$ cat src/rtl/turn_sequencer.sv
// -----------------------------------------------------------------------------
// turn_sequencer
//
// Game-flow controller for a BOARD_N x BOARD_N gobang board. It owns both
// stone bitmaps. It grants the move slot alternately to the AI (black, moves
// first) and to the keyboard player (white). Each proposal is validated and
// committed. After the commit, the mover's external win checker is sampled.
//
// Optional feature (compile-time macro TURN_TIMEOUT_EN):
//   When defined, the human turn is limited to TIMEOUT_CYCLES clk cycles.
//   If the time runs out, white forfeits and black wins.
//   When undefined, the human turn waits indefinitely.
//
// Ports:
//   clk                 system clock, all state changes on posedge
//   rst                 synchronous reset, active-low
//   ai_done             1-cycle pulse, AI proposes ai_row/ai_col
//   ai_row, ai_col      AI proposed square
//   hum_ok              1-cycle pulse, player confirms hum_row/hum_col
//   hum_row, hum_col    player cursor square
//   win_black           win flag for board_black around last_row/last_col
//   win_white           win flag for board_white around last_row/last_col
//   ai_enable           high while waiting for the AI move
//   hum_enable          high while waiting for the player move
//   board_black         black stones, bit index = row*BOARD_N+col
//   board_white         white stones, same indexing
//   last_row, last_col  most recently committed square
//   cur_row, cur_col    display cursor: ai_* in the AI turn, hum_* otherwise
//   who_win             0 playing, 1 black, 2 white, 3 draw
//   move_count          committed stones
//   illegal             1-cycle pulse, proposal rejected
// -----------------------------------------------------------------------------
module turn_sequencer #(
  parameter int          BOARD_N        = 15,
  parameter logic [31:0] TIMEOUT_CYCLES = 32'd1000000
) (
  input  logic                       clk,
  input  logic                       rst,
  input  logic                       ai_done,
  input  logic [3:0]                 ai_row,
  input  logic [3:0]                 ai_col,
  input  logic                       hum_ok,
  input  logic [3:0]                 hum_row,
  input  logic [3:0]                 hum_col,
  input  logic                       win_black,
  input  logic                       win_white,
  output logic                       ai_enable,
  output logic                       hum_enable,
  output logic [BOARD_N*BOARD_N-1:0] board_black,
  output logic [BOARD_N*BOARD_N-1:0] board_white,
  output logic [3:0]                 last_row,
  output logic [3:0]                 last_col,
  output logic [3:0]                 cur_row,
  output logic [3:0]                 cur_col,
  output logic [1:0]                 who_win,
  output logic [7:0]                 move_count,
  output logic                       illegal
);

  localparam int CELLS  = BOARD_N * BOARD_N;
  localparam int CELL_W = $clog2(CELLS);

  typedef enum logic [2:0] {
    AI_TURN,
    HUM_TURN,
    WRITE,
    CHECK,
    OVER
  } state_t;

  state_t           state_reg, state_next;
  logic [CELLS-1:0] board_black_reg, board_black_next;
  logic [CELLS-1:0] board_white_reg, board_white_next;
  logic [3:0]       last_row_reg, last_row_next;
  logic [3:0]       last_col_reg, last_col_next;
  logic [1:0]       who_win_reg, who_win_next;
  logic [7:0]       move_count_reg, move_count_next;
  logic             illegal_reg, illegal_next;
  logic [3:0]       pend_row_reg, pend_row_next;
  logic [3:0]       pend_col_reg, pend_col_next;
  logic             pend_white_reg, pend_white_next;

  // Proposal from whichever side currently holds the turn. The other side's
  // pulse never reaches the legality logic, so it can never raise illegal.
  logic              prop_valid;
  logic [3:0]        prop_row, prop_col;
  logic              prop_in_range, prop_free, prop_legal;
  logic [CELL_W-1:0] prop_cell, pend_cell;
  logic [CELLS-1:0]  pend_onehot;
  logic              mover_win;
  logic              timed_out;

  always_comb begin
    prop_valid = 1'b0;
    prop_row   = hum_row;
    prop_col   = hum_col;
    if (state_reg == AI_TURN) begin
      prop_valid = ai_done;
      prop_row   = ai_row;
      prop_col   = ai_col;
    end else if (state_reg == HUM_TURN) begin
      prop_valid = hum_ok;
    end
  end

  // The cell index wraps for off-board squares. It is only trusted when
  // prop_in_range is true.
  assign prop_in_range = (int'(prop_row) < BOARD_N) && (int'(prop_col) < BOARD_N);
  assign prop_cell     = CELL_W'(int'(prop_row) * BOARD_N + int'(prop_col));
  assign prop_free     = prop_in_range &&
                         !(board_black_reg[prop_cell] || board_white_reg[prop_cell]);
  assign prop_legal    = prop_valid && prop_free;

  // One-hot decode of the latched square. WRITE ORs this into the mover's
  // bitmap.
  assign pend_cell = CELL_W'(int'(pend_row_reg) * BOARD_N + int'(pend_col_reg));

  genvar gi;
  generate
    for (gi = 0; gi < CELLS; gi++) begin : g_decode
      assign pend_onehot[gi] = (pend_cell == CELL_W'(gi));
    end
  endgenerate

  // Only the mover's checker is consulted. The opponent's flag is ignored.
  assign mover_win = pend_white_reg ? win_white : win_black;

`ifdef TURN_TIMEOUT_EN
  logic [31:0] timer_reg, timer_next;
  assign timed_out = (state_reg == HUM_TURN) && (timer_reg == TIMEOUT_CYCLES - 32'd1);
`else
  logic unused_timeout;
  assign timed_out      = 1'b0;
  assign unused_timeout = ^TIMEOUT_CYCLES;
`endif

  always_comb begin
    state_next       = state_reg;
    board_black_next = board_black_reg;
    board_white_next = board_white_reg;
    last_row_next    = last_row_reg;
    last_col_next    = last_col_reg;
    who_win_next     = who_win_reg;
    move_count_next  = move_count_reg;
    illegal_next     = 1'b0;
    pend_row_next    = pend_row_reg;
    pend_col_next    = pend_col_reg;
    pend_white_next  = pend_white_reg;
`ifdef TURN_TIMEOUT_EN
    timer_next       = timer_reg;
`endif
    case (state_reg)
      AI_TURN, HUM_TURN: begin
        if (prop_legal) begin
          pend_row_next   = prop_row;
          pend_col_next   = prop_col;
          pend_white_next = (state_reg == HUM_TURN);
          state_next      = WRITE;
        end else begin
          illegal_next = prop_valid;
          // A legal move in the last cycle takes priority over the forfeit.
          if (timed_out) begin
            who_win_next = 2'd1;
            state_next   = OVER;
          end
        end
`ifdef TURN_TIMEOUT_EN
        if (state_reg == HUM_TURN) begin
          timer_next = timer_reg + 32'd1;
        end
`endif
      end
      WRITE: begin
        if (pend_white_reg) begin
          board_white_next = board_white_reg | pend_onehot;
        end else begin
          board_black_next = board_black_reg | pend_onehot;
        end
        last_row_next   = pend_row_reg;
        last_col_next   = pend_col_reg;
        move_count_next = move_count_reg + 8'd1;
        state_next      = CHECK;
      end
      CHECK: begin
`ifdef TURN_TIMEOUT_EN
        timer_next = 32'd0;
`endif
        if (mover_win) begin
          who_win_next = pend_white_reg ? 2'd2 : 2'd1;
          state_next   = OVER;
        end else if (move_count_reg == 8'(CELLS)) begin
          who_win_next = 2'd3;
          state_next   = OVER;
        end else begin
          state_next = pend_white_reg ? AI_TURN : HUM_TURN;
        end
      end
      OVER: begin
        state_next = OVER;
      end
      default: begin
        state_next = AI_TURN;
      end
    endcase
  end

  always_ff @(posedge clk) begin
    if (!rst) begin
      state_reg       <= AI_TURN;
      board_black_reg <= '0;
      board_white_reg <= '0;
      last_row_reg    <= 4'd0;
      last_col_reg    <= 4'd0;
      who_win_reg     <= 2'd0;
      move_count_reg  <= 8'd0;
      illegal_reg     <= 1'b0;
      pend_row_reg    <= 4'd0;
      pend_col_reg    <= 4'd0;
      pend_white_reg  <= 1'b0;
`ifdef TURN_TIMEOUT_EN
      timer_reg       <= 32'd0;
`endif
    end else begin
      state_reg       <= state_next;
      board_black_reg <= board_black_next;
      board_white_reg <= board_white_next;
      last_row_reg    <= last_row_next;
      last_col_reg    <= last_col_next;
      who_win_reg     <= who_win_next;
      move_count_reg  <= move_count_next;
      illegal_reg     <= illegal_next;
      pend_row_reg    <= pend_row_next;
      pend_col_reg    <= pend_col_next;
      pend_white_reg  <= pend_white_next;
`ifdef TURN_TIMEOUT_EN
      timer_reg       <= timer_next;
`endif
    end
  end

  assign ai_enable   = (state_reg == AI_TURN);
  assign hum_enable  = (state_reg == HUM_TURN);
  assign cur_row     = (state_reg == AI_TURN) ? ai_row : hum_row;
  assign cur_col     = (state_reg == AI_TURN) ? ai_col : hum_col;
  assign board_black = board_black_reg;
  assign board_white = board_white_reg;
  assign last_row    = last_row_reg;
  assign last_col    = last_col_reg;
  assign who_win     = who_win_reg;
  assign move_count  = move_count_reg;
  assign illegal     = illegal_reg;

endmodule
$ cat config.mk
export PLATFORM = asap7
export DESIGN_NAME = turn_sequencer
export DESIGN_NICKNAME = d
export VERILOG_FILES = /design/src/rtl/turn_sequencer.sv
export SDC_FILE = /design/constraint.sdc
export NUM_CORES = 1
export LEC_CHECK = 0
export BUFFER_PORTS_ARGS = -buffer_cell BUFx2_ASAP7_75t_R
export CAP_MARGIN = 20
export CORE_MARGIN = 3
export CORE_UTILIZATION = 50
export CORNER = WC
export DETAILED_ROUTE_END_ITERATION = 6
export GPL_TIMING_DRIVEN = 0
export PLACE_DENSITY = 0.79
export SLEW_MARGIN = 10
export SYNTH_ARGS = -nofsm -noshare
export SYNTH_HDL_FRONTEND = slang
export SYNTH_SLANG_ARGS = --single-unit
$ cat constraint.sdc
# times in ps, capacitances in fF
create_clock -name clk -period 1510 [get_ports clk]
set_input_delay 302 -clock clk [delete_from_list [all_inputs] [get_ports clk]]
set_output_delay 302 -clock clk [all_outputs]
set_load 1 [all_outputs]
---- Word-level counts from Yosys, hierarchy flattened ----
Index checks and enable logic that the tools add are counted.
operators by class
  $add $sub $neg .......................... 3
  $mul .................................... 2
  divide/modulo/power cells ............... 0
  magnitude comparators ................... 3
  eq/ne operators ......................... 230
  shifts and indexed selects .............. 0
  muxes and demuxes ....................... 17
  bitwise gates (word level) .............. 5
  reduce and logical (&&, ||, !) cells .... 14
operator list
  kind                                                                   number
  8-bit equality test, second input constant                             98
  8-bit by 7-bit equality test with 1-bit output, second input constant  64
  225-bit bitwise OR                                                     2
  8-bit by 6-bit equality test with 1-bit output, second input constant  32
  8-bit by 5-bit equality test with 1-bit output, second input constant  16
  8-bit by 4-bit equality test with 1-bit output, second input constant  8
  8-bit by 3-bit equality test with 1-bit output, second input constant  4
  8-bit by 4-bit adder with 8-bit output                                 2
  1-bit binary-select mux with 8-bit select                              2
  8-bit by 2-bit equality test with 1-bit output, second input constant  2
  4-bit by 4-bit multiplier with 8-bit output, second input constant     2
  3-bit one-hot mux with 4 select lines                                  1
  8-bit by 9-bit < comparator with 1-bit output, second input constant   1
  3-bit 2-to-1 mux                                                       3
  8-bit by 1-bit adder with 8-bit output, second input constant          1
  8-bit by 1-bit equality test with 1-bit output, second input constant  1
  8-bit logical NOT                                                      1
  4-bit < comparator, second input constant                              2
  4-bit 2-to-1 mux                                                       2
  2-bit AND reduction                                                    4
  3-bit by 2-bit equality test with 1-bit output, second input constant  2
  1-bit 2-to-1 mux                                                       6
  2-bit 2-to-1 mux                                                       3
  3-bit by 1-bit equality test with 1-bit output, second input constant  1
  other kinds (10)                                                       14
word-level totals
  register bits ........................... 481
  latch bits .............................. 0
  bits in writable memories ............... 0
  bits in read-only memories .............. 0
  input bits .............................. 22
  output and inout bits ................... 479
  memories ................................ 0

---- Logic depth before layout (Yosys ltp) ----
Gate-level depths: netlist (run 1).
  word-level depth ........................ 12
  mapped depth ............................ 25
  depth with buffers taken out ............ 20

---- Worst setup path before layout (run 1) ----
OpenSTA, ideal clock, no wires.
  path kind ............................... input to register
  start point ............................. input ai_row[3]
  end point ............................... register pend_row_reg[2]
  setup time .............................. 7.9 ps
  data arrival time ....................... 1357.2 ps
  path slack .............................. 144.8 ps
  cell stages on the path ................. 20
  buffers on the path ..................... 4
  path through ............................ AND4x1 > AOI21x1 > INVx1 > BUFx3 > FAx1 > OA211x2 > AOI211x1 > AND2x2 > FAx1 > OR2x2 > BUFx2 > OR3x1 > INVx1 > AO33x2 > AO211x2 > OA211x2 > BUFx3 > OR4x1 > OA211x2 > BUFx6f
between the ends
  longest elaborated chain between the ends .. 10
  elaborated cells on any way between the ends .. 14
ends and longest elaborated chain
  element                                      RTL line  text
  start, declared                              40        input logic [3:0] ai_row,
  4-bit 2-to-1 mux *                           --
  net cur_row[3]                               53        output logic [3:0] cur_row,
  4-bit by 4-bit multiplier with 8-bit output  109       assign prop_cell = CELL_W'(int'(prop_row) * BOARD_N + int'(prop_col));
  8-bit by 4-bit adder with 8-bit output       109
  1-bit binary-select mux with 8-bit select    111       !(board_black_reg[prop_cell] || board_white_reg[prop_cell]);
  1-bit 2-to-1 mux (implied by the code)       111
  1-bit logical OR                             111
  1-bit logical NOT                            111
  1-bit logical AND *                          110       assign prop_free = prop_in_range &&
  1-bit logical AND *                          112       assign prop_legal = prop_valid && prop_free;
  2-bit AND reduction (no source line) *       --
  end signal, assigned                         232       pend_row_reg <= pend_row_next;
  end, declared                                79        logic [3:0] pend_row_reg, pend_row_next;
Mark *: on every way through the listed nets, which the timed path passes. The rest lies on a longest branch. The select of a mux whose other input is x is not followed.
A chain may end at the register's enable or synchronous reset.

---- Worst setup path after layout (run 1) ----
  start point ............................. input hum_row[1]
  end point ............................... register pend_col_reg[3]
between the ends
  longest elaborated chain between the ends .. 10
  elaborated cells on any way between the ends .. 14
ends and longest elaborated chain
  element                                      RTL line  text
  start, declared                              43        input logic [3:0] hum_row,
  4-bit 2-to-1 mux *                           97        if (state_reg == AI_TURN) begin
  4-bit by 4-bit multiplier with 8-bit output  109
  8-bit by 4-bit adder with 8-bit output       109
  1-bit binary-select mux with 8-bit select    111
  1-bit 2-to-1 mux (implied by the code)       111
  1-bit logical OR                             111
  1-bit logical NOT                            111
  1-bit logical AND *                          110
  1-bit logical AND *                          112
  2-bit AND reduction (no source line) *       --
  end signal, assigned                         233       pend_col_reg <= pend_col_next;
  end, declared                                80        logic [3:0] pend_col_reg, pend_col_next;
Every way passes the cells marked *; elsewhere a longest branch is shown, timed or not. The select of a mux whose other input is x is not followed.

==> run metrics, run 1 <==
number of detailed-routing iterations run before antenna repair=6; number of buffers added by the clock tree synthesis step=27; synth top area cells=DFFHQNx1_ASAP7_75t_R, OA21x2_ASAP7_75t_R, NOR2x1_ASAP7_75t_R; total half-perimeter wirelength after legalization and detailed placement=12120 um; setup slack of the most critical reg-to-reg path=85 ps; clock root buffer master=BUFx8_ASAP7_75t_R; required time at the endpoint of the critical path=1642 ps; number of levels the H-tree was split into=1; First DRT Iteration DRCs=883; crit path capture=pend_col_reg[3]; final weighted congestion in routability-driven placement=0.6729; die outline area=1115 um^2; TritonCTS clock tree=built; post-synthesis cell area=375.1 um^2; critical-path maximum fanout=19; Die H=33.39 um; wire length on M3=6850 um; switching fraction of total power=47.38%; initial cell density of the core=50.84%; nets in the synthesized netlist=3185; Pleak=6040 nW; cell type with the highest aggregate area in the netlist=DFFHQNx1_ASAP7_75t_R; average footprint of a synthesized cell=0.1188 um^2; most common cell after layout, fill and taps aside=BUFx2_ASAP7_75t_R; actual transition at the worst max-transition pin=282.2 ps; maximum number of pins on one net before global-route repair=25; Final Slew Violations=0; die width=33.39 um; number of instances resized during post-cts repair=0; setup skew after layout=17.19 ps; # Max-Cap Violations=0; class of the most critical setup path=in2reg; minimum hold slack=104.1 ps; final count of hold timing violations=0; result of the run=finished, final reports clean; post-synthesis sequential area ratio=37.39%; Peak VDD IR=3.175 mV; relative contribution of the clock network to total power=10.0%; Layout area overhead=14.77%; count of final setup violators=0; area share of the largest cell type after synthesis=37.39%; worst max-slew margin expressed relative to the limit=11.83%; area of all placed cells without fillers=430.5 um^2; final period demand of the worst path=1484 ps; DRC=0; worst min-delay path category=reg2reg; Top-Level Pins=501; Routed Wire Length=15690 um; fmax=0.6736 GHz; total number of yosys warnings=1; worst r2r dst=pend_col_reg[3]; routed length on M2=4538 um; net total in the final layout=3715; share of post-route cells with drive strength above 1=43.00%; Synth Register Bits=481; total internal power=1.193 mW; sequential share of power=13.8%; worst flop-to-flop path startpoint=state_reg[1]; post-route antenna net violation count=0; count of antenna diodes in the layout=0; global-route wire length before repair=20500 um; critical path launch point type=input port; leading cell types in the layout, fill and taps excluded=BUFx2_ASAP7_75t_R, OA21x2_ASAP7_75t_R, INVx1_ASAP7_75t_R; # rows=100; number of standard cells after synthesis=3156; CTS sink cnt=481; Net Sw Power=1.080 mW; RSZ-0062 raised after global routing=false; count of port buffers added during placement=499; PwrDens=5294 nW/um^2; CTS clk-pin slew, worst paths=24 ps; cell count after placement=3908; Routed M4 length=3223 um; worst path arrival time=1616 ps; worst reg-to-reg path cell count=23; total via count in the routed design=33698; Core Footprint=737.7 um^2; Core Util, Final=58.35%; vias in the first global route=27219; share of total power in combinational logic=76.2%; placed cell areas=418.9 um^2; Max Used Layer=M7; Unique masters post-synth=49; WL/cell=3.966 um; source-to-sink clock delay at the later pin of the worst-skew pair=147 ps; remaining global-route overflow=0; crit path launch=hum_row[1]; routed via count divided by cell count=8.518; number of buffers on the longest clock path=3; post-route fraction of the period consumed by the critical path=98.31%; type of destination of the critical path=flip-flop; Post-Layout Cell Count=3956; global routing usage summed across all routing layers=15.88%
[cell type report]
cell class / count / area [um^2]
fill: 4149 / 307.3
multi-input combinational: 1911 / 192.5
sequential: 481 / 140.3
timing repair buffer: 502 / 36.63
inverter: 506 / 22.26
buffer: 257 / 19.96
clock buffer: 38 / 10.41
tap: 251 / 7.319
clock inverter: 10 / 1.108
[kinds of logic after synthesis]
| logic type | after synthesis | share of synthesized area, % |
|---|---|---|
| xor gates and xnor gates | 30 | 1.283 |
| DFF | 481 | 37.39 |
| and+or+nand+nor | 938 | 22.40 |
| buffers and inverters | 764 | 11.28 |
| AOI/OAI and AO/OA | 936 | 27.26 |
| adders and majority gates | 7 | 0.3809 |
[cells in the mapped netlist, drive strengths merged]
cell type  count
AO22          14
AO33           2
AO31          10
XOR2           9
AO221         46
AO222          3
OR3           99
AND3          94
OR2            9
NOR3           2
OA211         66
OA221          1
OA222          4
AO21         196
OA33           3
OA22          10
AO211          9
FA             7
AND5           1
OR4           29
OA21         506
NAND2         88
AOI21         13
INV          506
AOI22         11
AOI221         4
AND4          36
DFFHQN       481
OAI22          4
AO32          20
BUF          258
OA31           3
AOI211         6
OR5            2
NOR2         454
XNOR2         21
OAI21          5
AND2         119
NAND3          5
[power by group through the flow]
stage / combinational [mW] / sequential (mW) / clock, mW
after floorplan: 1.29 / 0.325 / 0
after global placement: 1.66 / 0.326 / 0
after detailed placement: 1.67 / 0.326 / 0
after CTS: 1.68 / 0.315 / 0.224
after global routing: 1.74 / 0.315 / 0.233
final: 1.74 / 0.315 / 0.228
[routing by layer]
metal | vias up | global-route usage (%)
M7 | - | 0.1047
M2 | 17752 | 32.00
M4 | 635 | 10.04
M5 | 47 | 5.975
M1 | 11353 | -
M6 | 14 | 0.02166
M3 | 3897 | 30.15
[per-stage QoR]
stage	total power, mW	TNS, ps	setup WS, ps
2_1_floorplan	1.619	0	144.8
3_3_place_gp	1.985	-1898	-179.7
3_5_place_dp	1.996	-1598	-153.6
4_1_cts	2.217	0	27.47
5_1_grt	2.291	0	8.503
6_report	2.279	0	25.53
[how the worst min path moves through the flow]
| stage | from | endpoint | cells past startpoint |
|---|---|---|---|
| 5_1_grt | move_count[3] | move_count[3] | 2 |
| 3_3_place_gp | move_count[3] | move_count[3] | 2 |
| 6_report | move_count[3] | move_count[3] | 2 |
| 3_5_place_dp | move_count[3] | move_count[3] | 2 |
| 4_1_cts | move_count[3] | move_count[3] | 2 |
| 2_1_floorplan | move_count[3] | move_count[3] | 2 |
[worst max-delay path, cell delays in order]
cell and delay, ps:
BUFx2_ASAP7_75t_R 29, XNOR2x2_ASAP7_75t_R 68, NAND2x1_ASAP7_75t_R 49, AND2x2_ASAP7_75t_R 55, BUFx2_ASAP7_75t_R 72, BUFx2_ASAP7_75t_R 86, OR3x1_ASAP7_75t_R 52, FAx1_ASAP7_75t_R 57
BUFx3_ASAP7_75t_R 40, BUFx2_ASAP7_75t_R 62, BUFx2_ASAP7_75t_R 120, BUFx2_ASAP7_75t_R 106, NOR2x1_ASAP7_75t_R 57, OA211x2_ASAP7_75t_R 74, OR4x1_ASAP7_75t_R 66, AOI211x1_ASAP7_75t_R 33
AO211x2_ASAP7_75t_R 44, OA211x2_ASAP7_75t_R 45, BUFx3_ASAP7_75t_R 44, NOR3x2_ASAP7_75t_R 43, OA211x2_ASAP7_75t_R 61, BUFx2_ASAP7_75t_R 30
[repair_timing]
item / 4_1_cts / 5_1_grt
pin swaps: 1 / 0
setup buffers: 1 / 0
setup endpoints to repair: 7 / 8
hold endpoints to repair: 0 / 0
hold buffers: 0 / 0
(Power assumes the default switching activity.)
==> run 2: changes to the inputs <==
- CTS_BUF_LIST: default -> BUFx4_ASAP7_75t_R BUFx8_ASAP7_75t_R
- GPL_ROUTABILITY_DRIVEN: default -> 0
==> run metrics, run 2 (synthesis gave the netlist of run 1 again) <==
result of the run=finished, final reports clean; critical path launch point type=input port; post-route setup TNS=0 ps; Net Sw Power=1.081 mW; worst max-slew margin expressed relative to the limit=8.116%; die width=33.39 um; Top-Level Pins=501; clock root buffer master=BUFx8_ASAP7_75t_R; Peak VDD IR=3.150 mV; Post-Layout Cell Count=4006; Routed M4 length=3260 um; total half-perimeter wirelength after legalization and detailed placement=12120 um; count of antenna diodes in the layout=0; routed length on M2=4539 um; relative contribution of the clock network to total power=10.7%; Die H=33.39 um; type of destination of the critical path=flip-flop; actual transition at the worst max-transition pin=294.0 ps; WL/cell=3.928 um; remaining global-route overflow=0; number of levels the H-tree was split into=2; worst min-delay path category=reg2reg; number of instances resized during post-cts repair=0; Routed Wire Length=15730 um; CTS clk-pin slew, worst paths=23 ps; number of detailed-routing iterations run before antenna repair=7; setup skew after layout=11.20 ps; die outline area=1115 um^2; # rows=100; PwrDens=5312 nW/um^2; most common cell after layout, fill and taps aside=BUFx2_ASAP7_75t_R; total via count in the routed design=33863; Layout area overhead=15.55%; TritonCTS clock tree=built; total internal power=1.215 mW; class of the most critical setup path=in2reg; DRC=0; share of total power in combinational logic=75.5%; minimum hold slack=103.3 ps; sequential share of power=13.7%; RSZ-0062 raised after global routing=false; Core Footprint=737.7 um^2; maximum number of pins on one net before global-route repair=16; vias in the first global route=27426; share of post-route cells with drive strength above 1=43.75%; required time at the endpoint of the critical path=1634 ps; fmax=0.6691 GHz; worst path arrival time=1618 ps; count of final setup violators=0; count of port buffers added during placement=499; cell count after placement=3908; number of buffers on the longest clock path=3; post-route antenna net violation count=0; global routing usage summed across all routing layers=15.97%; source-to-sink clock delay at the later pin of the worst-skew pair=137 ps; First DRT Iteration DRCs=824; Final Slew Violations=0; post-route fraction of the period consumed by the critical path=98.97%; wire length on M3=6832 um; critical-path maximum fanout=19; # Max-Cap Violations=0; routed via count divided by cell count=8.453; switching fraction of total power=46.96%; initial cell density of the core=50.84%; leading cell types in the layout, fill and taps excluded=BUFx2_ASAP7_75t_R, OA21x2_ASAP7_75t_R, INVx1_ASAP7_75t_R; net total in the final layout=3746; final period demand of the worst path=1494 ps; number of buffers added by the clock tree synthesis step=58; final count of hold timing violations=0; Pleak=6065 nW; overall power after layout=2.302 mW; global-route wire length before repair=20590 um; CTS sink cnt=481
-- run 2: cell count changes in the layout (fill, tap and decap cells not counted), sizes merged --
cell,change
CKINVDC,-1
INV,-3
BUF,+54
-- run 2: layer usage --
metal	track usage [%]	part of all wire [%]	vias up
M1	-	-	11433
M2	31.92	29	17745
M3	30.14	43	3911
M4	10.37	21	712
M5	6.278	6.7	42
M6	0.02166	0.11	20
M7	0.1047	0.18	-
-- run 2: power groups by stage --
stage / Clock [mW] / Combinational (mW) / Sequential, mW
floorplan: 0 / 1.29 / 0.325
global placement: 0 / 1.66 / 0.326
detailed placement: 0 / 1.67 / 0.326
CTS: 0.243 / 1.68 / 0.316
global route: 0.253 / 1.74 / 0.316
finish: 0.247 / 1.74 / 0.315
-- run 2: path summary, 6_finish.rpt --
check,startpoint,end,slack (ps),depth (start not counted)
setup / recovery,hum_row[1],pend_col_reg[0],16,22
hold / removal,move_count[3],move_count[3],103,2
setup reg to reg,state_reg[1],pend_col_reg[0],85,23
hold reg to reg,move_count[3],move_count[3],103,2
-- run 2: timing repair --
item | in CTS | in global routing
hold buffers | 0 | 0
hold endpoints to repair | 0 | 0
pin swaps | 1 | 0
setup buffers | 1 | 0
endpoints found under the setup margin | 8 | 8
-- run 2: metrics by stage --
step	cell area (um^2)	utilization (%)	setup WS, ps
floorplan	375.1	-	144.8
global placement	418.8	56.76	-179.7
detailed placement	418.9	56.79	-153.6
CTS	433.5	58.76	18.44
global route	433.4	58.75	1.144
finish	433.4	58.75	15.54
-- run 2: layout make-up --
type                    count  area [um^2]
well taps                 251        7.319
multi-input cells        1911        192.5
clock inverters             6       0.4082
flip-flops and latches    481        140.3
inverters                 506        22.26
clock buffers              92        14.06
fillers                  4122        304.3
plain buffers             257        19.96
repair buffers            502        36.63
-- run 2: worst max-delay path, cell delays in order --
cell,delay (ps)
BUFx2_ASAP7_75t_R,30
XNOR2x2_ASAP7_75t_R,67
NAND2x1_ASAP7_75t_R,49
AND2x2_ASAP7_75t_R,55
BUFx2_ASAP7_75t_R,71
BUFx2_ASAP7_75t_R,86
OR3x1_ASAP7_75t_R,52
FAx1_ASAP7_75t_R,57
BUFx3_ASAP7_75t_R,40
BUFx2_ASAP7_75t_R,63
BUFx2_ASAP7_75t_R,117
BUFx2_ASAP7_75t_R,103
BUFx2_ASAP7_75t_R,87
OR3x1_ASAP7_75t_R,38
AO21x1_ASAP7_75t_R,26
AOI21x1_ASAP7_75t_R,16
OR4x1_ASAP7_75t_R,81
AO32x1_ASAP7_75t_R,64
BUFx6f_ASAP7_75t_R,40
OR4x1_ASAP7_75t_R,61
OA211x2_ASAP7_75t_R,60
BUFx6f_ASAP7_75t_R,27
==> run 3: changes to the inputs <==
- ABC_AREA: default -> 1
- PLACE_DENSITY: 0.79 -> 0.78
==> run metrics, run 3 <==
actual transition at the worst max-transition pin=304.1 ps; WL/cell=3.843 um; largest stage delay on the critical path=106 ps; total via count in the routed design=35231; CTS sink cnt=481; global routing usage summed across all routing layers=16.21%; top cells by count, synth=INVx1_ASAP7_75t_R, DFFHQNx1_ASAP7_75t_R, OA21x2_ASAP7_75t_R; PwrDens=4274 nW/um^2; Core Footprint=768.9 um^2; class of the most critical setup path=reg2reg; die width=33.97 um; number of standard cells after synthesis=3421; area share of the largest cell type after synthesis=35.86%; M2 demand-to-capacity share in global routing=31.15%; Fillers=4340; minimum hold slack=78.54 ps; post-CTS repair timing setup buffer count=0; global-route wire length before repair=21530 um; maximum number of pins on one net before global-route repair=17; RSZ-0062 raised after global routing=false; number of buffers on the longest clock path=3; critical-path maximum fanout=10; post-synthesis sequential area ratio=35.86%; Layout area overhead=15.42%; # Max-Cap Violations=0; number of instances resized during post-cts repair=0; most used flip-flop cell after synthesis=DFFHQNx1_ASAP7_75t_R; average footprint of a synthesized cell=0.1143 um^2; Final Slew Violations=0; nets in the synthesized netlist=3450; GRT busiest layer=M2; die outline area=1154 um^2; worst min-delay path category=reg2reg; M3 usage in global routing=31.06%; critical path launch point type=flip-flop; Peak VDD IR=4.504 mV; number of buffers added by the clock tree synthesis step=59; Unique masters post-synth=33; leading cell types in the layout, fill and taps excluded=BUFx2_ASAP7_75t_R, INVx1_ASAP7_75t_R, DFFHQNx1_ASAP7_75t_R; TritonCTS clock tree=built; worst path arrival time=1555 ps; First DRT Iteration DRCs=720; worst max-slew margin expressed relative to the limit=4.974%; post-route antenna net violation count=0; Top-Level Pins=501; slowest stage cell on the critical path=DFFHQNx1_ASAP7_75t_R; Routed Wire Length=16470 um; count of antenna diodes in the layout=0; number of hold buffers added after CTS=0; setup skew after layout=12.92 ps; most common cell after layout, fill and taps aside=BUFx2_ASAP7_75t_R; # rows=102; DRC=0; total half-perimeter wirelength after legalization and detailed placement=12700 um; Die H=33.97 um; count of port buffers added during placement=500; post-synthesis cell area=391.1 um^2; post-route fraction of the period consumed by the critical path=94.42%; routed via count divided by cell count=8.222; M4 Usage GRT=11.09%; final period demand of the worst path=1426 ps; number of levels the H-tree was split into=2; most repeated library cell on the critical path=INVx1_ASAP7_75t_R; cell with the most instances after synthesis=INVx1_ASAP7_75t_R; synth top area cells=DFFHQNx1_ASAP7_75t_R, OA21x2_ASAP7_75t_R, AND3x1_ASAP7_75t_R; source-to-sink clock delay at the later pin of the worst-skew pair=142 ps; fmax=0.7014 GHz; final count of hold timing violations=0; type of destination of the critical path=flip-flop; initial cell density of the core=50.87%; result of the run=finished, final reports clean; required time at the endpoint of the critical path=1639 ps; Core Util, Final=58.71%; total number of yosys warnings=1; share of flip-flops with an asynchronous set or reset=0%; clock root buffer master=BUFx8_ASAP7_75t_R; remaining global-route overflow=0; Pleak=6618 nW; cell type with the highest aggregate area in the netlist=DFFHQNx1_ASAP7_75t_R; Synth Register Bits=481; CTS clk-pin slew, worst paths=23 ps; number of detailed-routing iterations run before antenna repair=4; count of final setup violators=0; share of post-route cells with drive strength above 1=36.86%; net total in the final layout=4011; vias in the first global route=28963
[run 3: final cells by class]
class | instances | area (um^2) | area share, %
tap | 256 | 7.465 | 1.654
inverter | 568 | 24.89 | 5.513
clock inverter | 18 | 1.458 | 0.3230
clock buffer | 90 | 14.87 | 3.294
buffer | 276 | 20.70 | 4.586
multi-input combinational | 2096 | 205.3 | 45.48
sequential | 481 | 140.3 | 31.07
timing repair buffer | 500 | 36.45 | 8.074
[run 3: logic make-up after synthesis]
| group | count (synthesis) | synth area share, % |
|---|---|---|
| xor gates and xnor gates | 25 | 1.025 |
| adders and majority gates | 8 | 0.3989 |
| and+or+nand+nor | 1005 | 22.79 |
| DFF | 481 | 35.86 |
| AOI/OAI and AO/OA | 1058 | 28.27 |
| buffers and inverters | 844 | 11.66 |
[run 3: layer usage]
layer | up-vias | wire, um | share of wire (%)
M4 | 695 | 3497 | 21
M3 | 3969 | 7283 | 44
M1 | 12132 | - | -
M7 | - | 6 | 0.036
M5 | 54 | 1066 | 6.5
M6 | 2 | 102 | 0.62
M2 | 18379 | 4511 | 27
[run 3: critical path, delay by kind of cell (launching register included)]
kind            cells  cell delay, ps
compound gates      7             202
simple gates       10             469
flops               1             106
buf+inv            10             472
fa+ha+maj           3             152
[run 3: per-stage QoR]
stage	area [um^2]	power (mW)	TNS, ps	setup slack, ps	instances
final	451.4	1.930	0	84.23	4285
after floorplan	391.1	1.277	0	211.3	3421
after CTS	451.4	1.863	0	65.10	4285
after global placement	435.0	1.605	-350.0	-37.42	4177
after global routing	451.4	1.929	0	32.82	4285
after detailed placement	435.0	1.610	-521.7	-53.13	4177
[run 3: path summary, 6_finish.rpt]
kind	start	endpoint	slack (ps)	cells past startpoint
setup / recovery	state_reg[2]	pend_col_reg[1]	84	30
hold / removal	board_white[74]	board_white[74]	79	1
setup reg to reg	state_reg[2]	pend_col_reg[1]	84	30
hold reg to reg	board_white[74]	board_white[74]	79	1
[run 3: report_power, final]
| group | switching [mW] | total [mW] | internal [mW] |
|---|---|---|---|
| clock network | 0.116 | 0.266 | 0.150 |
| logic | 0.989 | 1.35 | 0.356 |
| registers | 0.00329 | 0.314 | 0.309 |
